==> src/rtl/tf_addr_seq_if.sv <==
// tf_addr_seq_if - bundle between the NTT controller and tf_addr_seq.
//   master : controller side (drives start/inv/en, observes the address stream)
//   slave  : address generator side
// Signals:
//   start      request, accepted only while the generator is idle
//   inv        mode sampled with an accepted start (0 = NTT, 1 = INTT)
//   en         advance; 0 stalls the running sequence
//   tf_address LANES packed ROM addresses, lane i at [i*ADDR_W +: ADDR_W]
//   tf_valid   tf_address carries a new address set this cycle
//   done       one-cycle pulse with the final tf_valid
//   busy       generator is running
interface tf_addr_seq_if #(
  parameter int ADDR_W = 8,
  parameter int LANES  = 1
);
  logic                      start;
  logic                      inv;
  logic                      en;
  logic [LANES*ADDR_W-1:0]   tf_address;
  logic                      tf_valid;
  logic                      done;
  logic                      busy;

  modport master (
    output start, inv, en,
    input  tf_address, tf_valid, done, busy
  );

  modport slave (
    input  start, inv, en,
    output tf_address, tf_valid, done, busy
  );
endinterface

==> src/rtl/tf_addr_seq.sv <==
// tf_addr_seq - self-sequencing twiddle-factor ROM address generator for the
// multi-stage radix-4 NTT/INTT datapath. On an accepted start it walks every
// stage j (C_j = 2*4^j twiddles, base B_j = 2*(4^j-1)/3) and every index k in
// steps of LANES, emitting registered ROM addresses. NTT visits stages upward
// with ascending addresses; INTT visits stages downward with each stage mirrored.
// Ports:
//   clk  rising-edge clock
//   rst  synchronous active-high reset; aborts a run without a done pulse
//   bus  tf_addr_seq_if slave modport (start/inv/en in, address stream out)
module tf_addr_seq #(
  parameter int STAGES = 4,
  parameter int ADDR_W = 8,
  parameter int LANES  = 1
) (
  input  logic          clk,
  input  logic          rst,
  tf_addr_seq_if.slave  bus
);

  localparam int TOTAL = 2 * (4 ** STAGES - 1) / 3;
  localparam int J_W   = (STAGES > 1) ? $clog2(STAGES) : 1;
  // One spare bit so k+LANES and the stage size compare without overflow.
  localparam int C_W   = ADDR_W + 1;

  if (LANES != 1 && LANES != 2) begin : g_bad_lanes
    $error("tf_addr_seq: LANES must be 1 or 2");
  end
  if (longint'(TOTAL) > (64'd1 << ADDR_W)) begin : g_bad_addr_w
    $error("tf_addr_seq: ADDR_W too small for the twiddle table");
  end

  typedef enum logic {
    S_IDLE = 1'b0,
    S_RUN  = 1'b1
  } state_t;

  state_t                    r_state;
  logic                      r_inv;
  logic [J_W-1:0]            r_j;
  logic [ADDR_W-1:0]         r_k;
  logic [LANES*ADDR_W-1:0]   r_addr;
  logic                      r_valid;
  logic                      r_done;
  logic                      r_busy;

  logic [C_W-1:0]            w_count;
  logic [C_W-1:0]            w_base;
  logic [C_W-1:0]            w_k_next;
  logic                      w_stage_end;
  logic                      w_last_stage;
  logic [LANES*ADDR_W-1:0]   w_addr;

  // Stage size C_j = 2*4^j.
  function automatic logic [C_W-1:0] f_count(input logic [J_W-1:0] j);
    logic [C_W-1:0] c;
    c = C_W'(2);
    for (int m = 0; m < STAGES; m++) begin
      if (m < int'(j)) c = c << 2;
    end
    return c;
  endfunction

  // Stage base B_j = sum of the sizes of all lower stages.
  function automatic logic [C_W-1:0] f_base(input logic [J_W-1:0] j);
    logic [C_W-1:0] b;
    logic [C_W-1:0] c;
    b = '0;
    c = C_W'(2);
    for (int m = 0; m < STAGES; m++) begin
      if (m < int'(j)) b = b + c;
      c = c << 2;
    end
    return b;
  endfunction

  assign w_count      = f_count(r_j);
  assign w_base       = f_base(r_j);
  assign w_k_next     = {1'b0, r_k} + C_W'(LANES);
  assign w_stage_end  = (w_k_next >= w_count);
  assign w_last_stage = r_inv ? (r_j == '0) : (r_j == J_W'(STAGES - 1));

  always_comb begin : p_lane_addr
    logic [C_W-1:0] idx;
    logic [C_W-1:0] a;
    w_addr = '0;
    idx    = '0;
    a      = '0;
    for (int i = 0; i < LANES; i++) begin
      idx = {1'b0, r_k} + C_W'(i);
      // INTT mirrors the index inside the current stage.
      a   = r_inv ? (w_base + w_count - C_W'(1) - idx) : (w_base + idx);
      w_addr[i*ADDR_W +: ADDR_W] = a[ADDR_W-1:0];
    end
  end

  always_ff @(posedge clk) begin
    if (rst) begin
      r_state <= S_IDLE;
      r_inv   <= 1'b0;
      r_j     <= '0;
      r_k     <= '0;
      r_addr  <= '0;
      r_valid <= 1'b0;
      r_done  <= 1'b0;
      r_busy  <= 1'b0;
    end else begin
      r_valid <= 1'b0;
      r_done  <= 1'b0;
      case (r_state)
        S_IDLE: begin
          if (bus.start) begin
            r_state <= S_RUN;
            r_busy  <= 1'b1;
            r_inv   <= bus.inv;
            r_k     <= '0;
            r_j     <= bus.inv ? J_W'(STAGES - 1) : '0;
          end
        end
        S_RUN: begin
          if (bus.en) begin
            r_addr  <= w_addr;
            r_valid <= 1'b1;
            if (!w_stage_end) begin
              r_k <= w_k_next[ADDR_W-1:0];
            end else begin
              r_k <= '0;
              if (w_last_stage) begin
                // done and the return to IDLE coincide with the final valid.
                r_done  <= 1'b1;
                r_state <= S_IDLE;
                r_busy  <= 1'b0;
              end else begin
                r_j <= r_inv ? (r_j - J_W'(1)) : (r_j + J_W'(1));
              end
            end
          end
        end
        default: begin
          r_state <= S_IDLE;
          r_busy  <= 1'b0;
        end
      endcase
    end
  end

  assign bus.tf_address = r_addr;
  assign bus.tf_valid   = r_valid;
  assign bus.done       = r_done;
  assign bus.busy       = r_busy;

endmodule

==> src/flat_wrapper.sv <==
// flat-port wrapper written by rule: the top's interface ports become plain ports
module tf_addr_seq_flat 
#(
  parameter int STAGES = 4,
  parameter int ADDR_W = 8,
  parameter int LANES  = 1
)
  (clk, rst, bus_start, bus_inv, bus_en, bus_tf_address, bus_tf_valid, bus_done, bus_busy);
  tf_addr_seq_if #(.ADDR_W(ADDR_W), .LANES(LANES)) bus_i ();
  input  logic clk;
  input  logic rst;
  input wire logic [$bits(bus_i.start)-1:0] bus_start;
  input wire logic [$bits(bus_i.inv)-1:0] bus_inv;
  input wire logic [$bits(bus_i.en)-1:0] bus_en;
  output wire logic [$bits(bus_i.tf_address)-1:0] bus_tf_address;
  output wire logic [$bits(bus_i.tf_valid)-1:0] bus_tf_valid;
  output wire logic [$bits(bus_i.done)-1:0] bus_done;
  output wire logic [$bits(bus_i.busy)-1:0] bus_busy;
  assign bus_i.start = bus_start;
  assign bus_i.inv = bus_inv;
  assign bus_i.en = bus_en;
  assign bus_tf_address = bus_i.tf_address;
  assign bus_tf_valid = bus_i.tf_valid;
  assign bus_done = bus_i.done;
  assign bus_busy = bus_i.busy;
  tf_addr_seq #(.STAGES(STAGES), .ADDR_W(ADDR_W), .LANES(LANES)) u_core (.clk(clk), .rst(rst), .bus(bus_i));
endmodule
==> config.mk <==
export PLATFORM = ihp-sg13g2
export DESIGN_NAME = tf_addr_seq_flat
export DESIGN_NICKNAME = d
export VERILOG_FILES = /design/src/rtl/tf_addr_seq_if.sv /design/src/rtl/tf_addr_seq.sv /design/src/flat_wrapper.sv
export SDC_FILE = /design/constraint.sdc
export NUM_CORES = 1
export LEC_CHECK = 0
export BUFFER_PORTS_ARGS = -buffer_cell sg13g2_buf_4
export CELL_PAD_IN_SITES_DETAIL_PLACEMENT = 0
export CELL_PAD_IN_SITES_GLOBAL_PLACEMENT = 1
export CORE_MARGIN = 20
export CORE_UTILIZATION = 50
export DETAILED_ROUTE_END_ITERATION = 8
export PLACE_DENSITY_LB_ADDON = 0.12
export SLEW_MARGIN = 10
export SYNTH_ARGS = -nofsm -noshare
export SYNTH_HDL_FRONTEND = slang
export SYNTH_SLANG_ARGS = --single-unit
==> constraint.sdc <==
create_clock -name clk -period 3.46 [get_ports clk]
set_input_delay 0.173 -clock clk [delete_from_list [all_inputs] [get_ports clk]]
set_output_delay 0.173 -clock clk [all_outputs]
set_load 0.005 [all_outputs]
Word-level counts from Yosys, hierarchy flattened
Index checks and enable logic that the tools add are counted.

Add/sub/neg operators: 9. Multipliers: 0. Divide/modulo/power cells: 0. Magnitude comparators: 4. Equal/unequal tests: 6. Shift operators: 0. Muxes and demuxes: 31. Bitwise logic cells: 3. Reduce and logical (&&, ||, !) cells: 8.

Operators with widths (number): two-way mux 8 bit (5); two-way mux 9 bit (2); adder 8 bit (2); case mux 8 bit (2 select lines) (1); two-way mux 2 bit (7); two-way mux 1 bit (11); inequality test 2 bit (second input constant) (5); adder 8 x 1 -> 9 bit (second input constant) (1); greater-or-equal comparator 9 bit (1); AND reduction 4 bit (2); subtractor 8 x 1 -> 8 bit (second input constant) (1); subtractor 8 bit (1); adder 5 x 6 -> 7 bit (second input constant) (1); AND reduction 2 bit (3); adder 2 x 4 -> 5 bit (second input constant) (1); two-way mux 5 bit (1); < comparator 1 x 2 -> 1 bit (first input constant) (2); two-way mux 4 bit (1); case mux 1 bit (2 select lines) (2); case mux 2 bit (2 select lines) (1); OR reduction 4 bit (1); inverter 1 bit (3); adder 2 x 1 -> 2 bit (second input constant) (1); equality test 2 bit (second input constant) (1); 4 further kinds (4).

Bits in registers: 23. Latch bits: 0. Memory bits (writable): 0. Bits in read-only memories: 0. Input port bits: 5. Output and inout port bits: 11. Logic and storage cells: 69. Memories kept: 0.

Longest topological paths before layout
Gate-level depths: netlist of the first run.

Depth in word-level cells: 10. Depth in mapped cells: 8. Depth with buffers taken out: 6.

Worst setup path before layout of the first run
OpenSTA, ideal clock, no wires.

Path kind: reg-to-reg. Start point: register u_core.r_k[0]. End point: register u_core.r_j[1]. Setup time: 0.122 ns. Arrival time: 1.107 ns. Data required time: 3.338 ns. Setup slack: 2.231 ns. Stages on the path, launching flop included: 8. Buffers on the path: 1. Clock period less this slack: 1.229 ns. Cells stage by stage: dfrbpq_1 and3_1 buf_8 nand3_1 a221oi_1 nor3_2 nor2b_2 mux2_1.

Cells in the longest elaborated chain, start to end: 4.

Ends and longest elaborated chain: start: declaration (RTL line tf_addr_seq.sv:40) `logic [ADDR_W-1:0] r_k;`; start signal: assignment (RTL line tf_addr_seq.sv:124) `r_k <= w_k_next[ADDR_W-1:0];`; adder 8 x 1 -> 9 bit (RTL line tf_addr_seq.sv:78) `assign w_k_next = {1'b0, r_k} + C_W'(LANES);`; greater-or-equal comparator 9 bit (RTL line tf_addr_seq.sv:79) `assign w_stage_end = (w_k_next >= w_count);`; inequality test 2 bit (no source line); AND reduction 4 bit (no source line); end signal: assignment (RTL line tf_addr_seq.sv:116) `r_j <= bus.inv ? J_W'(STAGES - 1) : '0;`; end signal: assignment (RTL line tf_addr_seq.sv:133) `r_j <= r_inv ? (r_j - J_W'(1)) : (r_j + J_W'(1));`; end: declaration (RTL line tf_addr_seq.sv:39) `logic [J_W-1:0] r_j;`.

No other way between the ends. A chain may end at the register's enable or synchronous reset.

Final worst setup path of the first run
Start point: register u_core.r_k[1]. End point: register u_core.r_j[1].

Same word-level chain as after synthesis.

==> summary.txt, run 1 <==
Timing
  – Final Setup Violations: 0
  – Measured slew at the worst slew-check pin: 297.9 ps
  – Fin crit share: 0.4674
  – Layout Skew: 5.078 ps
  – RSZ-0062 raised after global routing: false
  – Fin crit period: 1617 ps
  – Pins over their fanout limit: 0
  – Max-slew violation count: 0
  – Max_slew headroom: 0.8812
  – Max Clk Rate: 618.3 MHz
  – Final Hold Viols: 0
  – Sum Neg Setup Slack: 0 ps

Floorplanning
  – Vert. Die Dim: 117.0 um
  – Io pins: 16
  – Total die area: 13680 um^2
  – Initial Util: 0.5402
  – Core area: 5481 um^2
  – N_taps: 0
  – Cell Rows: 19
  – Die extent in x: 117.0 um

Routing
  – DR WL Metal4: 350 um
  – Metal3 Routed Length: 2.415 mm
  – First-pass detailed-route iteration total: 4
  – Antenna Nets Post-Route: 0
  – Initial drt markers: 151
  – Metal2 wire length: 3.165 mm
  – # DRC: 0
  – DRT Wirelength: 5.931 mm
  – Vias/cell: 6.205
  – Routed WL per cell: 22.47 um
  – Vias post-DR: 1638

Global route
  – Largest net degree at the start of global routing: 9
  – Wire length of the first global-routing pass: 9.619 mm
  – Initial antenna violation count: 0
  – GR Overflow Total: 0
  – Vias in the first global route: 1557
  – Gr usage total: 0.06131

Clock tree
  – Hold_buf cts: 0
  – CTS Buf Count: 5
  – CTS Buffer Depth: 2
  – H-tree depth: 2
  – CTS tree: built
  – Postcts setup bufs: 0
  – Resized Gates After CTS: 0
  – CTS clk-pin slew, worst paths: 50 ps
  – Latest clock arrival within the worst-skew pair: 190 ps
  – Root Buffer: buf_4
  – CTS sink cnt: 22

Power and ir drop
  – Cell Pwr Density: 162.6 nW/um^2
  – Total power: 0.0005435 W
  – VDD IR-drop max: 4.675 mV
  – Leak Pwr: 142.4 nW

Yosys
  – Cells after Synth: 222
  – Post-Syn Area: 2961 um^2
  – Ranking of synthesized cells by area: dfrbpq_1 (36%), o21ai_1 (8.0%), a21oi_1 (6.4%)
  – Synth top area share: 0.3640
  – Yosys cell types: 31
  – Register area share after synthesis: 0.3640
  – Cell taking the most area after synthesis: dfrbpq_1
  – Post-synth top cells: o21ai_1 (26), nor2_1 (23), dfrbpq_1 (22)
  – Synthesized flop and latch total: 22
  – Most numerous cell in the Yosys netlist: o21ai_1
  – Synth Area per Inst: 13.34 um^2
  – Syn. warnings: 1
  – Primary FF master, synth: dfrbpq_1

Place
  – Routability cong.: 0.4879
  – Post-DP HPWL: 4.633 mm
  – # port buffers: 15

Cells and area
  – Share of cells above drive strength 1: 0.08712
  – Fillers: 322
  – Final #Nets: 269
  – Antenna cells: 0
  – Synth-to-layout area growth: 12.87%

Critical path
  – Worst-path fanout max: 8
  – Critical Path End Type: register
  – Max stage delay cell, worst path: a221oi_1
  – CP delay by family, top: simple AND/OR/NAND/NOR gates
  – Worst Setup Start Kind: register
  – Crit-path cells: buf_1 > and3_1 > nand3_1 > a221oi_1 > nor3_2 > nor2b_2 > mux2_1
  – CP Data Arrival Time: 1700 ps
  – CP required: 3540 ps
  – CP startpoint: u_core.r_k[1]$_SDFFE_PP0P_
  – Crit path kind: register to register
  – CP peak stage delay: 270 ps
  – R2r startpoint: u_core.r_k[1]$_SDFFE_PP0P_
  – Buf/Inv on CP: 1

Min path
  – Worst Hold Class: input port to register
  – Hold wc startpoint: rst

Job
  – Maxcap violations: 0

Run status
  – Status: completed
report_power, final:
group / switching [W] / total [W] / internal (W)
Clock: 0.0000593 / 0.000114 / 0.0000551
Sequential: 0.00000634 / 0.000360 / 0.000354
Combinational: 0.0000407 / 0.0000690 / 0.0000282
Total: 0.000106 / 0.000544 / 0.000437
layout by cell type, fill, tap and decap left out:
cell type and n:
tiehi 22, nand4_1 2, buf_4 20, xor2_1 2, nand2b_1 5, nor2b_1 3
a221oi_1 6, nor2_1 23, a21oi_1 21, dfrbpq_1 22, buf_1 16, o21ai_1 26
a22oi_1 2, or2_1 2, inv_1 14, xnor2_1 5, nor4_1 1, and3_1 2
nor3_1 15, a21o_1 4, and2_1 11, mux2_1 3, nand3b_1 3, nand2_1 19
nand3_1 11, nor2b_2 1, or3_1 1, and2_2 1, nor3_2 1
final cells by class:
class	instances	area, um^2	share of cell area
sequential	22	1078	0.3225
multi-input combinational	170	1622	0.4853
tie	22	159.7	0.04777
clock inverter	2	10.89	0.003257
clock buffer	5	72.58	0.02172
inverter	12	65.32	0.01954
timing repair buffer	31	333.9	0.09989
per-layer routing:
| layer | part of all wire | track usage |
|---|---|---|
| Metal5 | 0 | 0 |
| Metal4 | 0.059 | 0 |
| Metal3 | 0.41 | 0.08926 |
| Metal2 | 0.53 | 0.1659 |
sequential cells by signal (all words and copies together), names as in the netlist:
name / cells
u_core.bus.tf_address: 8
u_core.r_k: 7
u_core.r_j: 2
u_core.bus.busy: 1
u_core.bus.done: 1
u_core.bus.tf_valid: 1
u_core.r_inv: 1
u_core.r_state: 1
stage by stage:
| stage | setup WS [ps] | area, um^2 | utilization | std cells | hold WS [ps] |
|---|---|---|---|---|---|
| global placement | 1978 | 3259 | 0.5945 | 257 | 286.9 |
| global route | 1743 | 3342 | 0.6097 | 264 | 138.5 |
| detailed placement | 1886 | 3259 | 0.5945 | 257 | 294.2 |
| finish | 1843 | 3342 | 0.6097 | 264 | 149.1 |
| floorplan | 2231 | 3114 | - | 243 | 231.7 |
| CTS | 1868 | 3342 | 0.6097 | 264 | 140.9 |
cells by family (layout without fill, tap and decap cells):
family / after synthesis / in the layout / synth area share
AND/OR/NAND/NOR: 101 / 101 / 0.2972
AO/OA/AOI/OAI: 59 / 59 / 0.1979
buffers and inverters: 29 / 50 / 0.08579
other: 1 / 22 / 0.002451
flip-flops: 22 / 22 / 0.3640
multiplexers: 3 / 3 / 0.01838
XOR/XNOR: 7 / 7 / 0.03431
path summary, 6_finish.rpt:
path	endpoint	slack, ps	cells past startpoint
min	u_core.bus.tf_address[7]$_SDFFE_PP0P_	150	2
min reg2reg	u_core.bus.tf_address[4]$_SDFFE_PP0P_	300	2
max	u_core.r_j[1]$_SDFFE_PP0P_	1840	7
max reg2reg	u_core.r_j[1]$_SDFFE_PP0P_	1840	7
No activity file was read; power rests on OpenSTA's default activity.
==> inputs of run 2 (changes only) <==
ABC_AREA = 1   (was not set)
CORE_UTILIZATION = 45   (was 50)
clock period = 1.5 ns   (was 3.46 ns; I/O delays follow)
==> summary.txt, run 2 <==
Floorplanning
  – Initial Util: 0.4917 (-0.04855)
  – Vert. Die Dim: 117.9 um (+0.78%)
  – Cell Rows: 19 (unchanged)
  – Die extent in x: 117.9 um (+0.78%)
  – N_taps: 0 (unchanged)
  – Core area: 5550 um^2 (+1.3%)
  – Io pins: 16 (unchanged)
  – Total die area: 13890 um^2 (+1.6%)

Yosys
  – Most numerous cell in the Yosys netlist: nand2_1
  – Synthesized flop and latch total: 22 (unchanged)
  – Register area share after synthesis: 0.3950 (+0.03098)
  – Synth Area per Inst: 12.93 um^2 (-3.0%)
  – Cells after Synth: 211 (-5.0%)
  – Post-Syn Area: 2729 um^2 (-7.8%)
  – Synth top area share: 0.3950 (+0.03098)
  – Cell taking the most area after synthesis: dfrbpq_1
  – Primary FF master, synth: dfrbpq_1
  – Yosys cell types: 25 (-19%)
  – Syn. warnings: 1 (unchanged)
  – Ranking of synthesized cells by area: dfrbpq_1 (39%), nand2_1 (11%), a21oi_1 (7.6%)
  – Post-synth top cells: nand2_1 (41), nor2_1 (26), a21oi_1 (23)

Cells and area
  – Synth-to-layout area growth: 21.28%
  – Register area: 1087 um^2 (+0.84%)
  – Max reg flops: 8 (unchanged)
  – Share of cells above drive strength 1: 0.1822 (+0.09503)
  – Most frequent cells in the layout: nand2_1 (38), nor2_1 (24), a21oi_1 (23), tiehi (22), buf_4 (20)
  – Antenna cells: 0 (unchanged)
  – Final #Nets: 274 (+1.9%)
  – Final instance area: 3309 um^2 (-0.98%)
  – Fillers: 331 (+2.8%)
  – Most common cell after layout, fill and taps aside: nand2_1
  – Multi-input gate area: 1479 um^2 (-8.8%)

Global route
  – Wire length of the first global-routing pass: 9.086 mm (-5.5%)
  – GR Overflow Total: 0 (unchanged)
  – Initial antenna violation count: 0 (unchanged)
  – Largest net degree at the start of global routing: 9 (unchanged)
  – Vias in the first global route: 1529 (-1.8%)
  – Gr usage total: 0.05817 (-0.003143)

Routing
  – Initial drt markers: 136 (-9.9%)
  – DR WL Metal4: 368 um (+5.1%)
  – Vias post-DR: 1540 (-6.0%)
  – DR top layer: Metal4
  – Metal3 Routed Length: 2.175 mm (-9.9%)
  – Routed WL per cell: 20.59 um (-8.3%)
  – Antenna Nets Post-Route: 0 (unchanged)
  – First-pass detailed-route iteration total: 4 (unchanged)
  – Metal2 wire length: 2.997 mm (-5.3%)
  – Vias/cell: 5.725 (-7.7%)
  – DRT Wirelength: 5.540 mm (-6.6%)
  – # DRC: 0 (unchanged)

Critical path
  – CP required: 1590 ps (-1950 ps)
  – Critical Path End Type: register
  – Worst-path fanout max: 6 (-2)
  – Worst Setup Start Kind: register
  – CP Data Arrival Time: 1510 ps (-190 ps)
  – Crit path kind: register to register

Job
  – Maxcap violations: 0 (unchanged)

Timing
  – Fin crit share: 0.9488 (+0.4814)
  – Final hold slack: 37.21 ps (-111.8 ps)
  – Fin crit period: 1423 ps (-194.1 ps)
  – Final Setup Violations: 0 (unchanged)
  – Max_slew headroom: 0.9110 (+0.02987)
  – Max Clk Rate: 702.6 MHz (+14%)
  – Measured slew at the worst slew-check pin: 223.0 ps (-74.91 ps)
  – Pins over their fanout limit: 0 (unchanged)
  – RSZ-0062 raised after global routing: true
  – Max-slew violation count: 0 (unchanged)
  – Final Hold Viols: 0 (unchanged)
  – Layout Skew: 3.487 ps (-1.591 ps)

Run status
  – Status: completed

Clock tree
  – CTS tree: built
  – Latest clock arrival within the worst-skew pair: 200 ps (about the same)
  – CTS Buf Count: 5 (unchanged)
  – H-tree depth: 2 (unchanged)
  – Hold_buf cts: 0 (unchanged)
  – CTS sink cnt: 22 (unchanged)
  – CTS clk-pin slew, worst paths: 50 ps (about the same)
  – CTS Buffer Depth: 2 (unchanged)
  – Root Buffer: buf_4

Power and ir drop
  – Total power: 0.001451 W (+170%)
  – Leak Pwr: 151.4 nW (+6.3%)
  – Cell Pwr Density: 438.3 nW/um^2 (+170%)
  – VDD IR-drop max: 3.474 mV (-26%)

Place
  – # port buffers: 15 (unchanged)
  – Routability cong.: 0.4970 (+1.9%)
  – DP Area: 3117 um^2 (-4.3%)
  – Post-DP HPWL: 4.338 mm (-6.4%)

Min path
  – Worst Hold Class: input port to register
-- run 2: cell families (layout without fill, tap and decap cells) --
group | after synthesis | in the layout | synth area share
and+or+nand+nor | 110 | 110 | 0.3411
other | 1 | 22 | 0.002660
DFF | 22 | 22 | 0.3950
buffers and inverters | 27 | 64 | 0.06982
xor gates and xnor gates | 10 | 10 | 0.05319
AOI/OAI and AO/OA | 41 | 41 | 0.1383
-- run 2: metal layers --
layer,vias up,GRT usage
Metal1,802,-
Metal2,674,0.1549
Metal3,64,0.08344
Metal4,0,0.004096
Metal5,-,0
-- run 2: critical path, stage by stage (launching register included) --
cell and delay, ps:
dfrbpq_2 210, nand2_2 70, nor3_2 150, nand3_1 150, nand2_1 80, nand2_2 70, nand2_2 50, nor2b_2 40
nand2_2 30, nand2_2 50, nand2_2 80, buf_1 90, nand4_1 120, nor2b_2 120
-- run 2: final cells by class --
cell class / count / area share
Clock buffer: 5 / 0.02193
Sequential cell: 22 / 0.3284
Clock inverter: 2 / 0.003289
Inverter: 22 / 0.04112
Tie cell: 22 / 0.04825
Multi-Input combinational cell: 161 / 0.4468
Timing Repair Buffer: 35 / 0.1102
-- run 2: path summary, 6_finish.rpt --
kind                                              start                                    end  slack [ps]  cells past startpoint
setup / recovery             u_core.r_k[0]$_SDFFE_PP0P_             u_core.r_j[0]$_SDFFE_PP0P_          80                     13
hold / removal                                      rst             u_core.r_k[3]$_SDFFE_PP0P_          40                      2
setup reg to reg             u_core.r_k[0]$_SDFFE_PP0P_             u_core.r_j[0]$_SDFFE_PP0P_          80                     13
hold reg to reg   u_core.bus.tf_address[7]$_SDFFE_PP0P_  u_core.bus.tf_address[7]$_SDFFE_PP0P_         320                      2
-- run 2: timing repair --
action                                  in CTS  in global routing
endpoints found under the setup margin       1                 14
setup buffers                                1                  9
pin swaps                                    2                 10
resized for setup                            0                 12
-- run 2: through the flow --
step | utilization | instances | worst slack [ps] | TNS (ps)
after floorplan | - | 232 | 294.0 | 0
after global placement | 0.5616 | 252 | 91.17 | 0
after detailed placement | 0.5616 | 252 | 62.07 | 0
after CTS | 0.5783 | 260 | 36.19 | 0
after global routing | 0.5963 | 269 | -36.97 | -127.1
final | 0.5963 | 269 | 76.78 | 0
-- run 2: report_power, final --
part           switching [W]  internal, W
logic               0.000188     0.000126
clock network       0.000139     0.000127
registers          0.0000274     0.000843
total               0.000354      0.00110
==> inputs of run 3 (changes only) <==
==> constraint.sdc (replaced) <==
create_clock -name clk -period 1.5 [get_ports clk]
set_input_delay 0.225 -clock clk [delete_from_list [all_inputs] [get_ports clk]]
set_output_delay 0.225 -clock clk [all_outputs]
set_load 0.005 [all_outputs]
==> summary.txt, run 3 (synthesized netlist as in run 2, its figures left out) <==
Routing
  – Antenna Nets Post-Route: 0 (unchanged)
  – Vias post-DR: 1497 (-2.8%)
  – DR WL Metal4: 125 um (-66%)
  – Metal3 Routed Length: 2.152 mm (-1.1%)
  – Metal2 wire length: 3.155 mm (+5.3%)
  – DRT Wirelength: 5.433 mm (-1.9%)
  – First-pass detailed-route iteration total: 4 (unchanged)
  – # DRC: 0 (unchanged)
  – Routed WL per cell: 19.97 um (-3.0%)
  – Initial drt markers: 53 (-61%)
  – Vias/cell: 5.504 (-3.9%)

Min path
  – Worst Hold Class: input port to register

Cells and area
  – Final #Nets: 277 (+1.1%)
  – Final instance area: 3311 um^2 (about the same)
  – Antenna cells: 0 (unchanged)
  – Max reg flops: 8 (unchanged)
  – Layout Cells excl Fill: 272 (+1.1%)
  – Fillers: 339 (+2.4%)
  – Most frequent cells in the layout: nand2_1 (41), nor2_1 (26), a21oi_1 (23), buf_1 (22), tiehi (22)
  – Most common cell after layout, fill and taps aside: nand2_1
  – Synth-to-layout area growth: 21.34% (about the same)
  – Share of cells above drive strength 1: 0.1581 (-0.02407)

Clock tree
  – H-tree depth: 2 (unchanged)
  – Latest clock arrival within the worst-skew pair: 190 ps (about the same)
  – CTS tree: built
  – Hold_buf cts: 0 (unchanged)
  – CTS Buf Count: 5 (unchanged)
  – Root Buffer: buf_4
  – CTS sink cnt: 22 (unchanged)
  – CTS Buffer Depth: 2 (unchanged)
  – CTS clk-pin slew, worst paths: 50 ps (about the same)

Global route
  – Gr usage total: 0.05596 (-0.002206)
  – Initial antenna violation count: 0 (unchanged)
  – Largest net degree at the start of global routing: 9 (unchanged)
  – Wire length of the first global-routing pass: 8.748 mm (-3.7%)
  – Vias in the first global route: 1445 (-5.5%)
  – GR Overflow Total: 0 (unchanged)

Critical path
  – CP required: 1560 ps (-30 ps)
  – Max stage delay cell, worst path: dfrbpq_2
  – Critical Path End Type: register
  – Worst-path fanout max: 5 (-1)
  – Crit-path cells: inv_4 > nor3_2 > nand3_1 > buf_1 > nand2_1 > nand2_1 > nand2_2 > nand2_1 > nand2_2 > nand2_2 > buf_1 > nand2_2 > nand2_1 > a21oi_1
  – Buf/Inv on CP: 3 (+2)
  – Reg2reg setup slack: 100 ps (+30 ps)
  – CP delay by family, top: simple AND/OR/NAND/NOR gates
  – Crit path kind: register to register
  – Worst Setup Start Kind: register
  – CP Data Arrival Time: 1460 ps (-50 ps)
  – CP peak stage delay: 220 ps (about the same)

Timing
  – Measured slew at the worst slew-check pin: 205.2 ps (-17.83 ps)
  – Fin crit period: 1395 ps (-27.89 ps)
  – Max Clk Rate: 716.7 MHz (+2.0%)
  – Max-slew violation count: 0 (unchanged)
  – Final hold slack: 188.2 ps (+151.0 ps)
  – Layout Skew: 5.055 ps (+1.568 ps)
  – Final Hold Viols: 0 (unchanged)
  – Final Setup Violations: 0 (unchanged)
  – Max_slew headroom: 0.9182 (+0.007111)
  – Pins over their fanout limit: 0 (unchanged)
  – Fin crit share: 0.9302 (-0.01859)

Floorplanning
  – Die extent in x: 117.9 um (unchanged)
  – N_taps: 0 (unchanged)
  – Cell Rows: 19 (unchanged)
  – Initial Util: 0.4917 (unchanged)
  – Io pins: 16 (unchanged)
  – Total die area: 13890 um^2 (unchanged)
  – Vert. Die Dim: 117.9 um (unchanged)
  – Core area: 5550 um^2 (unchanged)

Place
  – Routability cong.: 0.4970 (unchanged)
  – Placed Cells: 253 (+0.40%)
  – DP Area: 3124 um^2 (+0.23%)
  – Post-DP HPWL: 4.269 mm (-1.6%)
  – # port buffers: 15 (unchanged)

Run status
  – Status: completed

Power and ir drop
  – Total power: 0.001449 W (-0.14%)
  – VDD IR-drop max: 5.681 mV (+64%)
  – Cell Pwr Density: 437.5 nW/um^2 (-0.20%)
  – Leak Pwr: 148.2 nW (-2.1%)

Job
  – Maxcap violations: 0 (unchanged)
run 3: final timing paths:
| check | start | depth (start not counted) | end |
|---|---|---|---|
| setup / recovery | u_core.r_k[3]$_SDFFE_PP0P_ | 14 | u_core.r_k[0]$_SDFFE_PP0P_ |
| hold / removal | rst | 2 | u_core.r_k[3]$_SDFFE_PP0P_ |
| setup reg to reg | u_core.r_k[3]$_SDFFE_PP0P_ | 14 | u_core.r_k[0]$_SDFFE_PP0P_ |
| hold reg to reg | u_core.bus.tf_address[7]$_SDFFE_PP0P_ | 2 | u_core.bus.tf_address[7]$_SDFFE_PP0P_ |
run 3: repair_timing:
item / in CTS / in global routing
resized for setup: 0 / 6
setup endpoints to repair: 0 / 13
setup buffers: 0 / 12
run 3: report_power, final:
group          switching (W)  internal (W)
logic               0.000182      0.000126
clock network       0.000142      0.000127
registers          0.0000285      0.000843
total               0.000352       0.00110
run 3: routing by layer:
layer,global-route usage,part of all wire,vias up
Metal4,0,0.023,0
Metal3,0.08113,0.40,33
Metal2,0.1519,0.58,654
Metal1,-,-,810
Metal5,0,0,-
run 3: layout make-up:
type | instances | area, um^2 | area share
clock buffer | 5 | 72.58 | 0.02192
clock inverter | 2 | 10.89 | 0.003288
inverter | 22 | 136.1 | 0.04110
multi-input combinational | 161 | 1453 | 0.4389
sequential | 22 | 1087 | 0.3282
tie | 22 | 159.7 | 0.04822
timing repair buffer | 38 | 391.9 | 0.1184
run 3: metrics by stage:
stage	worst slack, ps	TNS, ps	util
after global routing	-17.04	-19.37	0.5966
after global placement	95.46	0	0.5629
after detailed placement	83.23	0	0.5629
final	104.7	0	0.5966
after floorplan	294.0	0	-
after CTS	56.03	0	0.5780
